### config.mk
export PLATFORM = asap7
export DESIGN_NAME = dfp_arbiter
export DESIGN_NICKNAME = d
export VERILOG_FILES = /design/src/rtl/dfp_arbiter.sv
export SDC_FILE = /design/constraint.sdc
export NUM_CORES = 1
export LEC_CHECK = 0
export ABC_CLOCK_PERIOD_IN_PS = 405
export BUFFER_PORTS_ARGS = -buffer_cell BUFx4_ASAP7_75t_R
export CAP_MARGIN = 10
export CORE_AREA = 0.8 0.8 47 47.2
export CORNER = TC
export CTS_CLUSTER_DIAMETER = 15
export DETAILED_ROUTE_END_ITERATION = 8
export DIE_AREA = 0 0 47.8 48
export PLACE_DENSITY = 0.57
export SLEW_MARGIN = 20
export SYNTH_ARGS = -nofsm -noshare
export SYNTH_HDL_FRONTEND = slang
export SYNTH_SLANG_ARGS = --single-unit
### constraint.sdc
# times in ps, capacitances in fF
create_clock -name clk -period 405 [get_ports clk]
set_input_delay 40.5 -clock clk [delete_from_list [all_inputs] [get_ports clk]]
set_output_delay 40.5 -clock clk [all_outputs]
set_load 2 [all_outputs]
### src/rtl/dfp_arbiter.sv
// Two-client arbiter between the I-cache and D-cache DFP ports and the single
// cacheline burst adaptor; one transaction in flight, held stable until mem_resp.
module dfp_arbiter #(
    parameter int unsigned FIXED_DPRIO = 0,
    parameter int unsigned ADDR_W      = 32,
    parameter int unsigned LINE_W      = 256
) (
    input  logic              clk,
    input  logic              rst,

    input  logic [ADDR_W-1:0] i_dfp_addr,
    input  logic              i_dfp_read,
    output logic [LINE_W-1:0] i_dfp_rdata,
    output logic              i_dfp_resp,

    input  logic [ADDR_W-1:0] d_dfp_addr,
    input  logic              d_dfp_read,
    input  logic              d_dfp_write,
    input  logic [LINE_W-1:0] d_dfp_wdata,
    output logic [LINE_W-1:0] d_dfp_rdata,
    output logic              d_dfp_resp,

    output logic [ADDR_W-1:0] mem_addr,
    output logic              mem_read,
    output logic              mem_write,
    output logic [LINE_W-1:0] mem_wdata,
    input  logic [LINE_W-1:0] mem_rdata,
    input  logic              mem_resp
);

    typedef enum logic [1:0] {IDLE, BUSY, RESP} state_t;
    typedef enum logic {GNT_I, GNT_D} gnt_t;

    state_t             state, state_next;
    gnt_t               grant, last_grant;
    logic [ADDR_W-1:0]  addr_q;
    logic               read_q;
    logic               write_q;
    logic [LINE_W-1:0]  wdata_q;
    logic [LINE_W-1:0]  i_rdata_q;
    logic [LINE_W-1:0]  d_rdata_q;

    logic i_req, d_req, pick_d, accept;

    assign i_req  = i_dfp_read;
    assign d_req  = d_dfp_read | d_dfp_write;
    // D wins when alone, when it has fixed priority, or when I was served last.
    assign pick_d = d_req && (!i_req || (FIXED_DPRIO != 0) || (last_grant == GNT_I));
    assign accept = (state == IDLE) && (i_req || d_req);

    // NOTE: every variable written here gets a default first, so no latch is inferred.
    always_comb begin
        state_next = state;
        case (state)
            IDLE:    if (i_req || d_req) state_next = BUSY;
            BUSY:    if (mem_resp)       state_next = RESP;
            RESP:                        state_next = IDLE;
            default:                     state_next = IDLE;
        endcase
    end

    // NOTE: the line registers are reset as well, because a reset must clear every output.
    always_ff @(posedge clk or negedge rst) begin
        if (!rst) begin
            state      <= IDLE;
            grant      <= GNT_I;
            last_grant <= GNT_I;
            addr_q     <= '0;
            read_q     <= 1'b0;
            write_q    <= 1'b0;
            wdata_q    <= '0;
            i_rdata_q  <= '0;
            d_rdata_q  <= '0;
        end else begin
            // NOTE: non-blocking so every register samples pre-edge values.
            state <= state_next;
            if (accept) begin
                grant      <= pick_d ? GNT_D : GNT_I;
                last_grant <= pick_d ? GNT_D : GNT_I;
                addr_q     <= pick_d ? d_dfp_addr : i_dfp_addr;
                write_q    <= pick_d && d_dfp_write;
                read_q     <= pick_d ? !d_dfp_write : 1'b1;
                if (pick_d && d_dfp_write) wdata_q <= d_dfp_wdata;
            end
            if ((state == BUSY) && mem_resp && read_q) begin
                if (grant == GNT_D) d_rdata_q <= mem_rdata;
                else                i_rdata_q <= mem_rdata;
            end
        end
    end

    assign mem_addr    = addr_q;
    assign mem_wdata   = wdata_q;
    assign mem_read    = (state == BUSY) && read_q;
    assign mem_write   = (state == BUSY) && write_q;
    assign i_dfp_rdata = i_rdata_q;
    assign d_dfp_rdata = d_rdata_q;
    assign i_dfp_resp  = (state == RESP) && (grant == GNT_I);
    assign d_dfp_resp  = (state == RESP) && (grant == GNT_D);

    // Read and write together is illegal; the write is issued and this flags it.
    rw_exclusive: assert property (@(posedge clk) disable iff (!rst)
        !(d_dfp_read && d_dfp_write))
        else $warning("dfp_arbiter: d_dfp_read and d_dfp_write both high");

endmodule

### asap7_excerpts/config.mk
# Some lines of asap7/config.mk
# The design's config.mk overrides what is set with ?=.
export DONT_USE_CELLS          = *x1p*_ASAP7* *xp*_ASAP7*
export DONT_USE_CELLS          += SDF* ICG*
export PLACE_DENSITY ?= 0.60
export MIN_ROUTING_LAYER       ?= M2
export MIN_CLK_ROUTING_LAYER   ?= M4
export MAX_ROUTING_LAYER       ?= M7
### asap7_excerpts/tech.lef
# Some lines of asap7/lef/asap7_tech_1x_201209.lef
LAYER M2
  TYPE ROUTING ;
  DIRECTION HORIZONTAL ;
  WIDTH 0.018 ;
  PITCH 0.045 0.036 ;
END M2
LAYER M3
  TYPE ROUTING ;
  DIRECTION VERTICAL ;
  PITCH 0.036 ;
  WIDTH 0.018 ;
END M3
LAYER M4
  TYPE ROUTING ;
  DIRECTION HORIZONTAL ;
  PITCH 0.048 ;
  WIDTH 0.024 ;
END M4
LAYER M5
  TYPE ROUTING ;
  DIRECTION VERTICAL ;
  PITCH 0.048 ;
  WIDTH 0.024 ;
END M5
LAYER M6
  TYPE ROUTING ;
  DIRECTION HORIZONTAL ;
  PITCH 0.064 ;
  WIDTH 0.032 ;
END M6
LAYER M7
  TYPE ROUTING ;
  DIRECTION VERTICAL ;
  PITCH 0.064 ;
  WIDTH 0.032 ;
  TYPE ROUTING ;
  DIRECTION VERTICAL ;
END M7
# Some lines of asap7/lef/asap7sc7p5t_28_R_1x_220121a.lef
SITE asap7sc7p5t
  CLASS CORE ;
  SIZE 0.054 BY 0.270 ;
END asap7sc7p5t
### asap7_excerpts/setRC.tcl
# Some lines of asap7/setRC.tcl
# kohm/um and fF/um, for estimates until the routed wires are extracted.
set_layer_rc -layer M2 -resistance 4.62311E-02 -capacitance 1.84542E-01
set_layer_rc -layer M3 -resistance 3.63251E-02 -capacitance 1.53955E-01
set_layer_rc -layer M4 -resistance 2.03083E-02 -capacitance 1.89434E-01
set_layer_rc -layer M5 -resistance 1.93005E-02 -capacitance 1.71593E-01
set_layer_rc -layer M6 -resistance 1.18619E-02 -capacitance 1.76146E-01
set_layer_rc -layer M7 -resistance 1.25311E-02 -capacitance 1.47030E-01
set_wire_rc -signal -resistance 3.23151E-02 -capacitance 1.73323E-01
set_wire_rc -clock -resistance 5.13971E-02 -capacitance 1.44549E-01
### asap7_excerpts/cells.lib
/* An excerpt, not the whole library; the values are those that the flow read. It holds, for a
   selection of cell families, the type with the most instances after synthesis of the first run. It
   also covers part of the worst setup path after synthesis of the first run. Some of that path's
   arcs have their delay table, with only the index points near the path's slews and loads. Further
   tables are examples, with their first few index points only. All files have the units and
   conditions of the first. Other cells, attributes and tables are omitted. */
/* asap7/lib/NLDM/asap7sc7p5t_AO_RVT_TT_nldm_211120.lib.gz */
library (asap7sc7p5t_AO_RVT_TT_nldm_211120) {
  delay_model : table_lookup;
  capacitive_load_unit (1,ff);
  leakage_power_unit : "1pW";
  time_unit : "1ps";
  voltage_unit : "1V";
  input_threshold_pct_fall : 50;
  input_threshold_pct_rise : 50;
  nom_temperature : 25;
  nom_voltage : 0.7;
  output_threshold_pct_fall : 50;
  output_threshold_pct_rise : 50;
  slew_lower_threshold_pct_fall : 10;
  slew_lower_threshold_pct_rise : 10;
  slew_upper_threshold_pct_fall : 90;
  slew_upper_threshold_pct_rise : 90;
  operating_conditions (PVT_0P7V_25C) {
    process : 1;
    temperature : 25;
    voltage : 0.7;
  }
  lu_table_template (delay_template_7x7_x1) {
    variable_1 : input_net_transition;
    variable_2 : total_output_net_capacitance;
  }
  cell (AO21x2_ASAP7_75t_R) {
    area : 0.10206;
    leakage_power () {
      value : 173.034;
    }
    pin (Y) {
      direction : output;
      function : "(A1 * A2) + (B)";
      timing () {
        related_pin : "A2";
        timing_sense : positive_unate;
        timing_type : combinational;
        cell_rise (delay_template_7x7_x1) {
          index_1 ("20, 40");
          index_2 ("1.44, 2.88, 5.76");
          values ( \
            "24.8748, 28.5894, 34.9262", \
            "30.2295, 33.9394, 40.3208" \
          );
        }
      }
    }
    pin (A1) {
      direction : input;
      capacitance : 0.556339;
    }
    pin (A2) {
      direction : input;
      capacitance : 0.5718;
    }
    pin (B) {
      direction : input;
      capacitance : 0.572446;
    }
  }
}
/* asap7/lib/NLDM/asap7sc7p5t_INVBUF_RVT_TT_nldm_220122.lib.gz */
library (asap7sc7p5t_INVBUF_RVT_TT_nldm_211120) {
  lu_table_template (delay_template_7x7_x1) {
    variable_1 : input_net_transition;
    variable_2 : total_output_net_capacitance;
  }
  cell (BUFx4f_ASAP7_75t_R) {
    area : 0.11664;
    pin (Y) {
      direction : output;
      function : "A";
      timing () {
        related_pin : "A";
        timing_sense : positive_unate;
        timing_type : combinational;
        cell_rise (delay_template_7x7_x1) {
          index_1 ("10, 20");
          index_2 ("2.88, 5.76, 11.52");
          values ( \
            "18.1406, 21.4667, 27.5154", \
            "21.4466, 24.7324, 30.7449" \
          );
        }
      }
    }
    pin (A) {
      direction : input;
      capacitance : 1.00419;
    }
  }
  cell (INVx1_ASAP7_75t_R) {
    area : 0.04374;
    leakage_power () {
      value : 51.1588;
    }
    pin (Y) {
      direction : output;
      function : "!A";
    }
    pin (A) {
      direction : input;
      capacitance : 0.619928;
    }
  }
  cell (INVx3_ASAP7_75t_R) {
    area : 0.0729;
    pin (Y) {
      direction : output;
      function : "!A";
      timing () {
        related_pin : "A";
        timing_sense : negative_unate;
        timing_type : combinational;
        cell_rise (delay_template_7x7_x1) {
          index_1 ("40, 80");
          index_2 ("2.88, 5.76, 11.52");
          values ( \
            "17.0825, 23.2044, 32.3012", \
            "23.0968, 31.5099, 44.1466" \
          );
        }
      }
    }
    pin (A) {
      direction : input;
      capacitance : 1.76686;
    }
  }
}
/* asap7/lib/NLDM/asap7sc7p5t_SEQ_RVT_TT_nldm_220123.lib */
library (asap7sc7p5t_SEQ_RVT_TT_nldm_220123) {
  lu_table_template (delay_template_7x7) {
    variable_1 : input_net_transition;
    variable_2 : total_output_net_capacitance;
  }
  power_lut_template (passive_power_template_7x1) {
    variable_1 : input_transition_time;
  }
  cell (DFFASRHQNx1_ASAP7_75t_R) {
    area : 0.37908;
    leakage_power () {
      value : 288.555;
    }
    pin (QN) {
      direction : output;
      function : "IQN";
      timing () {
        related_pin : "CLK";
        timing_sense : non_unate;
        timing_type : rising_edge;
        cell_fall (delay_template_7x7) {
          index_1 ("5, 10");
          index_2 ("2.88, 5.76");
          values ( \
            "67.2161, 80.6453", \
            "68.9454, 82.3745" \
          );
        }
      }
    }
    pin (CLK) {
      direction : input;
      capacitance : 0.462899;
      internal_power () {
        when : "(!D * !RESETN * !SETN * !QN)";
        rise_power (passive_power_template_7x1) {
          index_1 ("5, 10, 20");
          values ( \
            "0.267014, 0.264108, 0.259228" \
          );
        }
      }
    }
    pin (D) {
      direction : input;
      capacitance : 0.561679;
    }
    pin (RESETN) {
      direction : input;
      capacitance : 0.73979;
    }
    pin (SETN) {
      direction : input;
      capacitance : 1.07945;
    }
    ff (IQN,IQNN) {
      clear : "!SETN";
      clocked_on : "CLK";
      next_state : "!D";
      preset : "!RESETN";
    }
  }
}
/* asap7/lib/NLDM/asap7sc7p5t_SIMPLE_RVT_TT_nldm_211120.lib.gz */
library (asap7sc7p5t_SIMPLE_RVT_TT_nldm_211120) {
  lu_table_template (delay_template_7x7_x1) {
    variable_1 : input_net_transition;
    variable_2 : total_output_net_capacitance;
  }
  cell (AND5x2_ASAP7_75t_R) {
    area : 0.2916;
    pin (Y) {
      direction : output;
      function : "(A * B * C * D * E)";
      timing () {
        related_pin : "D";
        timing_sense : positive_unate;
        timing_type : combinational;
        cell_rise (delay_template_7x7_x1) {
          index_1 ("20, 40, 80");
          index_2 ("5.76, 11.52, 23.04");
          values ( \
            "52.8136, 65.9323, 89.7015", \
            "56.3704, 69.4962, 93.258", \
            "61.7423, 75.1035, 98.9918" \
          );
        }
      }
    }
    pin (A) {
      direction : input;
      capacitance : 0.997415;
    }
    pin (B) {
      direction : input;
      capacitance : 0.948971;
    }
    pin (C) {
      direction : input;
      capacitance : 0.977818;
    }
    pin (D) {
      direction : input;
      capacitance : 0.947618;
    }
    pin (E) {
      direction : input;
      capacitance : 0.934934;
    }
  }
  cell (NOR2x1_ASAP7_75t_R) {
    area : 0.08748;
    leakage_power () {
      value : 82.0628;
    }
    pin (Y) {
      direction : output;
      function : "(!A * !B)";
    }
    pin (A) {
      direction : input;
      capacitance : 1.00136;
    }
    pin (B) {
      direction : input;
      capacitance : 1.01718;
    }
  }
}
Word level (Yosys, flattened, before mapping). Cells that the tools add are included.

Bits of input ports: 582. Output and inout port bits: 804. Register bits after elaboration: 805.

Reduce and logical (&&, ||, !) cells: 18. Muxes and demuxes: 6. Equality and inequality tests: 4. Bitwise logic cells: 2.

Operators by type and width (count): $mux 32 (1); $logic_and 1x1->1 (9); $reduce_and 2->1 (4); $mux 2 (2); $pmux 2 s2 (1); $eq 2x1->1 const B (1); $eq 2x2->1 const B (1); $logic_not 1->1 (2); $logic_not 2->1 (1); $logic_or 1x1->1 (2); $mux 1 (2); $ne 2x1->1 const B (1); $ne 2x2->1 const B (1); $not 1->1 (1); $or 1x1->1 (1).

Depth between registers and ports, before layout. Gate-level depths: netlist of the first run.

Depth after elaboration: 5. Gate-level depth with buffers: 7.

Worst setup path before layout of the first run. No wires, ideal clock.

Path type: register -> register. From: reg state[0]. To: reg i_rdata_q[185], in the netlist i_dfp_rdata[185]. Library setup time: 18.8 ps. Cell stages (with the launch flop): 7. Arrival: 240.6 ps. Required time: 386.2 ps. Setup slack: 145.6 ps. Path through: DFFASRHQNx1 -> INVx3 -> AND5x2 -> BUFx12f -> BUFx4f -> BUFx2 -> AO21x2.

Cells in the longest elaborated chain, start to end: 4.

Ends and longest elaborated chain: start, declared (RTL line 34) `state_t state, state_next;`; start signal, assigned (RTL line 76) `state <= state_next;`; $eq 2x1->1 (RTL line 85) `if ((state == BUSY) && mem_resp && read_q) begin`; $logic_and 1x1->1 (2 in series) (RTL line 85); $reduce_and 2->1 (no source line); end signal, assigned (RTL line 87) `else i_rdata_q <= mem_rdata;`; end, declared (RTL line 40) `logic [LINE_W-1:0] i_rdata_q;`.

Every way passes these cells. A chain may end at the register's enable or synchronous reset.

Final worst setup path of the first run.
From: reg state[0]. To: reg i_rdata_q[141], in the netlist i_dfp_rdata[141].

Same word-level chain as after synthesis.

The excerpt's cells in the synthesized netlist of the first run.
Instances and area: DFFASRHQNx1 (count 805, total area 305.159 µm²); INVx1 (count 805, total area 35.211 µm²); AO21x2 (count 620, total area 63.277 µm²); NOR2x1 (count 513, total area 44.877 µm²); BUFx4f (count 19, total area 2.216 µm²); AND5x2 (count 2, total area 0.583 µm²); INVx3 (count 1, total area 0.073 µm²); other types (15) (count 722, total area 72.477 µm²); total (count 3487, total area 523.874 µm²).

Slew, load and delay along the worst setup path after synthesis of the first run. No wires, ideal clock.

Path type: register -> register. Launch clock arrival: 0.0 ps.

Arcs: DFFASRHQNx1 (timing arc CLK->QN, edge in and out rise->fall, slew at the input 0.0 ps, fanout 6, load capacitance 4.47 fF, cell delay 72.9 ps, output arrival 72.9 ps); INVx3 (timing arc A->Y, edge in and out fall->rise, slew at the input 48.2 ps, fanout 5, load capacitance 3.55 fF, cell delay 19.9 ps, output arrival 92.7 ps); AND5x2 (timing arc D->Y, edge in and out rise->rise, slew at the input 22.6 ps, fanout 1, load capacitance 2.34 fF, cell delay 45.5 ps, output arrival 138.2 ps); BUFx12f (timing arc A->Y, edge in and out rise->rise, slew at the input 21.4 ps, fanout 8, load capacitance 10.46 fF, cell delay 22.6 ps, output arrival 160.9 ps); BUFx4f (timing arc A->Y, edge in and out rise->rise, slew at the input 13.3 ps, fanout 10, load capacitance 6.79 fF, cell delay 23.6 ps, output arrival 184.5 ps); BUFx2 (timing arc A->Y, edge in and out rise->rise, slew at the input 18.9 ps, fanout 10, load capacitance 5.72 fF, cell delay 31.1 ps, output arrival 215.6 ps); AO21x2 (timing arc A2->Y, edge in and out rise->rise, slew at the input 28.8 ps, fanout 1, load capacitance 0.56 fF, cell delay 25.0 ps, output arrival 240.6 ps).

Arrival: 240.6 ps. Required time: 386.2 ps. Setup slack: 145.6 ps.

==> results of run 1 <==
## routing by layer
layer	share of wire (%)	up-vias	routed length, um
M7	0	-	0
M6	0.044	4	9
M3	48	3535	9910
M1	-	16721	-
M4	14	779	2950
M5	5.8	6	1200
M2	32	25091	6490
## worst paths after layout
path,start,to,slack (ps),cells past startpoint
worst max register to register,state[0],i_dfp_rdata[141],15,6
worst min-delay path,d_dfp_wdata[26],mem_wdata[26],8,4
min in group asynchronous,rst,d_dfp_rdata[174],15,4
worst max-delay path,state[0],i_dfp_rdata[141],15,6
max in group asynchronous,rst,mem_wdata[57],278,4
worst min register to register,read_q,read_q,58,1
## flip-flops by register name, indices dropped and copies added (netlist names)
name,count
write_q,1
i_dfp_rdata,256
last_grant,1
mem_wdata,256
mem_addr,32
read_q,1
d_dfp_rdata,256
state,2
## where the power goes
part           internal (W)  leakage [nW]  total [W]  switching [W]
logic               0.00418           456    0.00742        0.00324
clock network       0.00135          40.5    0.00224       0.000890
registers           0.00402           139    0.00475       0.000733
total               0.00955           635     0.0144        0.00486
## logic make-up after synthesis
kind of cell / Yosys count / synth area share (%)
buf+inv: 997 / 11.5
simple gates: 813 / 13.7
flops: 805 / 58.3
compound gates: 871 / 16.6
other cells: 1 / 0.00835
## placed cells by master (no fill, tap or decap)
master / Yosys / routed
AO21x2: 620 / 620
AO21x1: 182 / 182
NAND2x1: 33 / 33
INVx1: 805 / 805
OA211x2: 32 / 32
INVx5: 0 / 2
BUFx16f: 0 / 5
BUFx10: 0 / 11
BUFx4: 0 / 1384
BUFx6f: 11 / 33
INVx8: 0 / 1
CKINVDCx6p67: 0 / 1
OR3x1: 1 / 1
BUFx2: 71 / 1425
CKINVDCx5p33: 0 / 2
OA21x2: 33 / 33
CKINVDCx8: 0 / 1
AND2x2: 257 / 257
AOI21x1: 1 / 1
AND5x2: 2 / 2
BUFx12: 0 / 1
OAI21x1: 3 / 3
INVx4: 0 / 1
BUFx8: 0 / 10
OR2x2: 1 / 1
BUFx24: 0 / 47
TIEHIx1: 1 / 805
INVx3: 1 / 6
DFFASRHQNx1: 805 / 805
BUFx3: 43 / 50
CKINVDCx10: 0 / 1
NOR2x1: 513 / 513
AND3x1: 6 / 6
## stage by stage
stage               total power, W  std cells  hold slack, ps  setup slack (ps)  instance area (um^2)
floorplan                  0.00879       4291            19.3               146                   559
global placement            0.0116       6004            54.5              69.0                   699
detailed placement          0.0116       6004            52.7              62.2                   699
CTS                         0.0144       7310           -28.7              43.8                   815
global route                0.0149       7508          -0.336              3.00                   830
finish                      0.0144       7508            8.40              14.9                   830
## worst min-delay path, stage by stage
cell and delay [ps]:
BUFx2 16, BUFx4 24, AND2x2 21, AO21x1 18
## area by class of cell
class / instances / area, um^2
sequential: 805 / 305
tap: 428 / 12.5
clock inverter: 14 / 2.46
fill: 10249 / 1300
multi-input combinational: 1684 / 158
timing repair buffer: 2894 / 256
tie: 805 / 35.2
clock buffer: 72 / 24.2
inverter: 806 / 35.3
==> results.md, run 1 <==
* Outcome: complete, no violations
* Num CTS Buffers at between 40 and 50
* H-tree depth at 2
* DP Wirelength at around 16000 um
* Ports at between 1000 and 1500
* CTS Hold Bufs at 1220
* Crit start category: flip-flop
* Syn_area_per_cell at ~0.15 um^2
* Slowest library cell on the worst path: DFFASRHQNx1
* Worst path bufs/invs at 3
* Gr ovfl total at 0
* Worst skew pair latency at 93 ps
* YS warnings at 1
* Sequential-to-total area share from yosys stat at around 58%
* Die width at between 40 and 50 um
* Top cells by count, synth: DFFASRHQNx1 (805), INVx1 (805), AO21x2 (620)
* Largest net degree at the start of global routing at just over 90
* Wire length per cell at 2.74 um
* Crit-path max FO at 65
* CP max stage delay at ~82 ps
* Max Buffers Root-to-Sink at 3
* Post-synth top area share at between 50 and 60%
* Util after Layout at between 30 and 40%
* Syn Inst Count at roughly 3500
* Setup total negative slack at 0 ps
* Residual DRC count at 0
* Unrepaired setup endpoints after global routing: no
* Buffers on Ports at 1385
* Arr. time, crit path at approximately 480 ps
* M2 Resource Use GR at 20.7%
* Fin crit period at between 300 and 400 ps
* Gr usage total at 10.4%
* Max Cap Viol at 0
* Ys flop type: DFFASRHQNx1
* Post-route ant nets at 0
* Worst slew pin tran at approximately 210 ps
* Busiest grt layer: M3
* Clk root buf: BUFx16f
* Via count at approximately 46000
* Final cycle utilization of the critical path at a little over nine tenths
* Row cnt at ~170
* Slew margin rel. at 34.7%
* Unique masters post-synth at 22
* First-pass GRT wire length at between 20000 and 30000 um
* Hold crit path type: in -> reg
* Die ar. at between 2000 and 2500 um^2
* N_diodes at 0
* Iter 0 DRT Violations at around 960
* Final Max Tran Viols at 0
* Skew final at 9.59 ps
* Worst Path Required at roughly 490 ps
* Routed wire length at 20600 um
* TritonRoute pass-1 iters at 4
* CTS Sinks at slightly above 800
* Number of global-route vias before repair at 41838
* Critical path class: reg -> reg
* M4 GRT Util at about 5.5%
* Family with the most delay on the worst path: simple AND/OR/NAND/NOR gates
* Critical path, cell by cell: INVx3 > AND5x2 > BUFx10 > NOR2x1 > AO21x2 > BUFx2
* GR Util M3 at between 20% and 30%
* Peak supply drop at ~5200 uV
* Starting Density at 24.6%
* TritonCTS clock tree: done
* Leakage at 635 nW
* Total power density per cell area at 17400 nW/um^2
* Post-CTS Setup Bufs at 0
* Synthesized cell area at 524 um^2
* Main area contributors after synthesis: DFFASRHQNx1 (58%), AO21x2 (12%), NOR2x1 (8.6%)
* Routability cong. at roughly 0.61
* Via density at 6.14
* Share of layout cells above drive strength 1 at 55.5%
* P&R area growth vs syn at 58.4%
* Async set or reset register ratio after synthesis at between 90% and 100%
* Core box area at 2130 um^2
* Cell taking the most area after synthesis: DFFASRHQNx1
* F_max at 2.56 GHz
* Synth Register Bits at between 800 and 900
* Final hold vios at 0
* Die height at 48 um
* Final net count at between 7000 and 8000
* Clk slew on worst S/H paths at around 22 ps
* Final setup violation count at 0
* Critical path capture point type: flip-flop
Power figures use the tool's default switching activity.
==> run 2, diff against run 1 <==
--- a/config.mk
+++ b/config.mk
@@ -6,14 +6,15 @@
 export NUM_CORES = 1
 export LEC_CHECK = 0
 export ABC_CLOCK_PERIOD_IN_PS = 405
-export BUFFER_PORTS_ARGS = -buffer_cell BUFx4_ASAP7_75t_R
 export CAP_MARGIN = 10
 export CORE_AREA = 0.8 0.8 47 47.2
 export CORNER = TC
 export CTS_CLUSTER_DIAMETER = 15
 export DETAILED_ROUTE_END_ITERATION = 8
 export DIE_AREA = 0 0 47.8 48
-export PLACE_DENSITY = 0.57
+export DONT_BUFFER_PORTS = 1
+export HOLD_SLACK_MARGIN = 12.0
+export PLACE_DENSITY = 0.51
 export SLEW_MARGIN = 20
 export SYNTH_ARGS = -nofsm -noshare
 export SYNTH_HDL_FRONTEND = slang
==> constraint.sdc (replaced) <==
# times in ps, capacitances in fF
create_clock -name clk -period 405 [get_ports clk]
set_input_delay 20.25 -clock clk [delete_from_list [all_inputs] [get_ports clk]]
set_output_delay 20.25 -clock clk [all_outputs]
set_load 2 [all_outputs]
==> results.md, run 2 (same netlist as run 1, synthesis figures left out) <==
* Outcome: finished, violations left (was complete, no violations)
* Failing checks: negative hold slack
* Slowest library cell on the worst path: DFFASRHQNx1 (unchanged)
* Post-Layout Inst Area at 738 um^2 (was 830 um^2)
* Most common cell after layout, fill and taps aside: BUFx2 (unchanged)
* Crit-path max FO at 118 (was 65)
* Final Max Tran Viols at 0 (unchanged)
* Row cnt at 171 (unchanged)
* Via density at 6.40 (was 6.14)
* Leakage at 525 nW (was 635 nW)
* Non-Filler Instances at 6772 (was 7508)
* Clk slew on worst S/H paths at 19 ps (was 22 ps)
* CP max stage delay at 63 ps (was 82 ps)
* Final setup violation count at 0 (unchanged)
* Total power density per cell area at 18100 nW/um^2 (was 17400 nW/um^2)
* H-tree depth at 2 (unchanged)
* TritonCTS clock tree: done (unchanged)
* Die height at 48 um (unchanged)
* N_diodes at 0 (unchanged)
* Starting Density at 24.6% (unchanged)
* Placed inst area at 557 um^2 (was 699 um^2)
* M3 wire length at 9320 um (was 9910 um)
* Skew final at 10.7 ps (was 9.59 ps)
* Largest net degree at the start of global routing at 140 (was 93)
* Worst Path Required at 491 ps (was 490 ps)
* Iter 0 DRT Violations at 1080 (was 957)
* Util after Layout at 34.6% (was 38.9%)
* Routed wire length at 19300 um (was 20600 um)
* Share of layout cells above drive strength 1 at 50.4% (was 55.5%)
* Placed insts at 4607 (was 6004)
* Via count at 43370 (was 46136)
* DP Wirelength at 14800 um (was 16300 um)
* Crit start category: flip-flop (unchanged)
* Final hold vios at 311 (was 0)
* Worst hold slack at -19.5 ps (was 8.40 ps)
* Buffers on Ports at 0 (was 1385)
* CTS Sinks at 805 (unchanged)
* WL M4 at 2960 um (was 2950 um)
* Critical path class: reg -> reg (unchanged)
* Die width at 47.8 um (unchanged)
* Fin crit period at 399 ps (was 390 ps)
* Max Cap Viol at 0 (unchanged)
* Final net count at 6890 (was 7625)
* Wire length per cell at 2.86 um (was 2.74 um)
* Worst skew pair latency at 95 ps (was 93 ps)
* Worst path most repeated cell: BUFx24
* Num CTS Buffers at 48 (was 47)
* Routability cong. at 0.619 (was 0.612)
* P&R area growth vs syn at 40.8% (was 58.4%)
* Max Buffers Root-to-Sink at 3 (unchanged)
* Number of global-route vias before repair at 34103 (was 41838)
* Unrepaired setup endpoints after global routing: yes (was no)
* First-pass GRT wire length at 25400 um (was 28400 um)
* Arr. time, crit path at 485 ps (was 475 ps)
* Worst path bufs/invs at 4 (was 3)
* Hold crit path type: in -> reg (unchanged)
* TritonRoute pass-1 iters at 4 (unchanged)
* F_max at 2.51 GHz (was 2.56 GHz)
* Family with the most delay on the worst path: buffers and inverters (was simple AND/OR/NAND/NOR gates)
* Peak supply drop at 5270 uV (was 5170 uV)
* Worst slew pin tran at 248 ps (was 209 ps)
* Critical path, cell by cell: BUFx6f > AND5x2 > BUFx24 > BUFx24 > NOR2x1 > AO21x2 > BUFx2 (was INVx3 > AND5x2 > BUFx10 > NOR2x1 > AO21x2 > BUFx2)
* Critical path capture point type: flip-flop (unchanged)
* Core box area at 2130 um^2 (unchanged)
* Gr usage total at 9.42% (was 10.4%)
* Ports at 1386 (unchanged)
* Gr ovfl total at 0 (unchanged)
* Commonest non-fill, non-tap cells in the layout: BUFx2 (2077), INVx1 (805), DFFASRHQNx1 (805), TIEHIx1 (805), AO21x2 (620) (was BUFx2 (1425), BUFx4 (1384), INVx1 (805), DFFASRHQNx1 (805), TIEHIx1 (805))
* Slew margin rel. at 22.5% (was 34.7%)
* Final cycle utilization of the critical path at 98.5% (was 96.3%)
* Residual DRC count at 0 (unchanged)
* Die ar. at 2290 um^2 (unchanged)
* Clk root buf: BUFx16f (unchanged)
* Wire length on M2 at 5960 um (was 6490 um)
* Total power at 0.0133 W (was 0.0144 W)
* Post-route ant nets at 0 (unchanged)
-- run 2: through the flow --
step,worst slack (ps),setup TNS (ps)
floorplan,146,0
global placement,72.4,0
detailed placement,64.0,0
CTS,38.6,0
global route,-3.74,-3.80
finish,5.92,0
-- run 2: path summary, 6_finish.rpt --
path | from | to | slack (ps) | depth (start not counted)
hold reg to reg | write_q | write_q | 70 | 2
max in group asynchronous | rst | mem_wdata[182] | 90 | 9
hold / removal | mem_rdata[179] | d_dfp_rdata[179] | -19 | 4
min in group asynchronous | rst | d_dfp_rdata[171] | -2 | 5
setup / recovery | last_grant | i_dfp_rdata[166] | 6 | 7
setup reg to reg | last_grant | i_dfp_rdata[166] | 6 | 7
-- run 2: report_power, final --
group / internal, W / total [W] / switching [W]
registers: 0.00402 / 0.00477 / 0.000754
clock network: 0.00136 / 0.00227 / 0.000905
logic: 0.00314 / 0.00628 / 0.00314
-- run 2: layer usage --
metal  global-route usage, %  vias up  part of all wire, %
M7                    0.0980        -                 0.10
M2                      17.4    23695                   31
M5                      3.91        8                  5.5
M3                      18.4     3611                   48
M1                         -    15250                    -
M6                    0.0920        6                0.041
M4                      6.87      800                   15
-- run 2: final cells by class --
cell class / instances / area (um^2)
Clock buffer: 73 / 24.5
Multi-Input combinational cell: 1684 / 159
Tie cell: 805 / 35.2
Clock inverter: 13 / 2.25
Sequential cell: 805 / 305
Timing Repair Buffer: 2158 / 164
Tap cell: 428 / 12.5
Inverter: 806 / 35.3
Fill cell: 9929 / 1390
-- run 2: worst reg2reg max path: stages, from the launching register on --
cell         delay, ps
DFFASRHQNx1         63
BUFx6f              36
AND5x2              54
BUFx24              36
BUFx24              41
NOR2x1             107
AO21x2              32
BUFx2               21
-- run 2: timing repair --
item	4_1_cts	5_1_grt
setup buffers	0	4
setup endpoints to repair	0	40
gates resized for setup	0	5
endpoints found under the hold margin	1392	812
hold buffers	940	1130
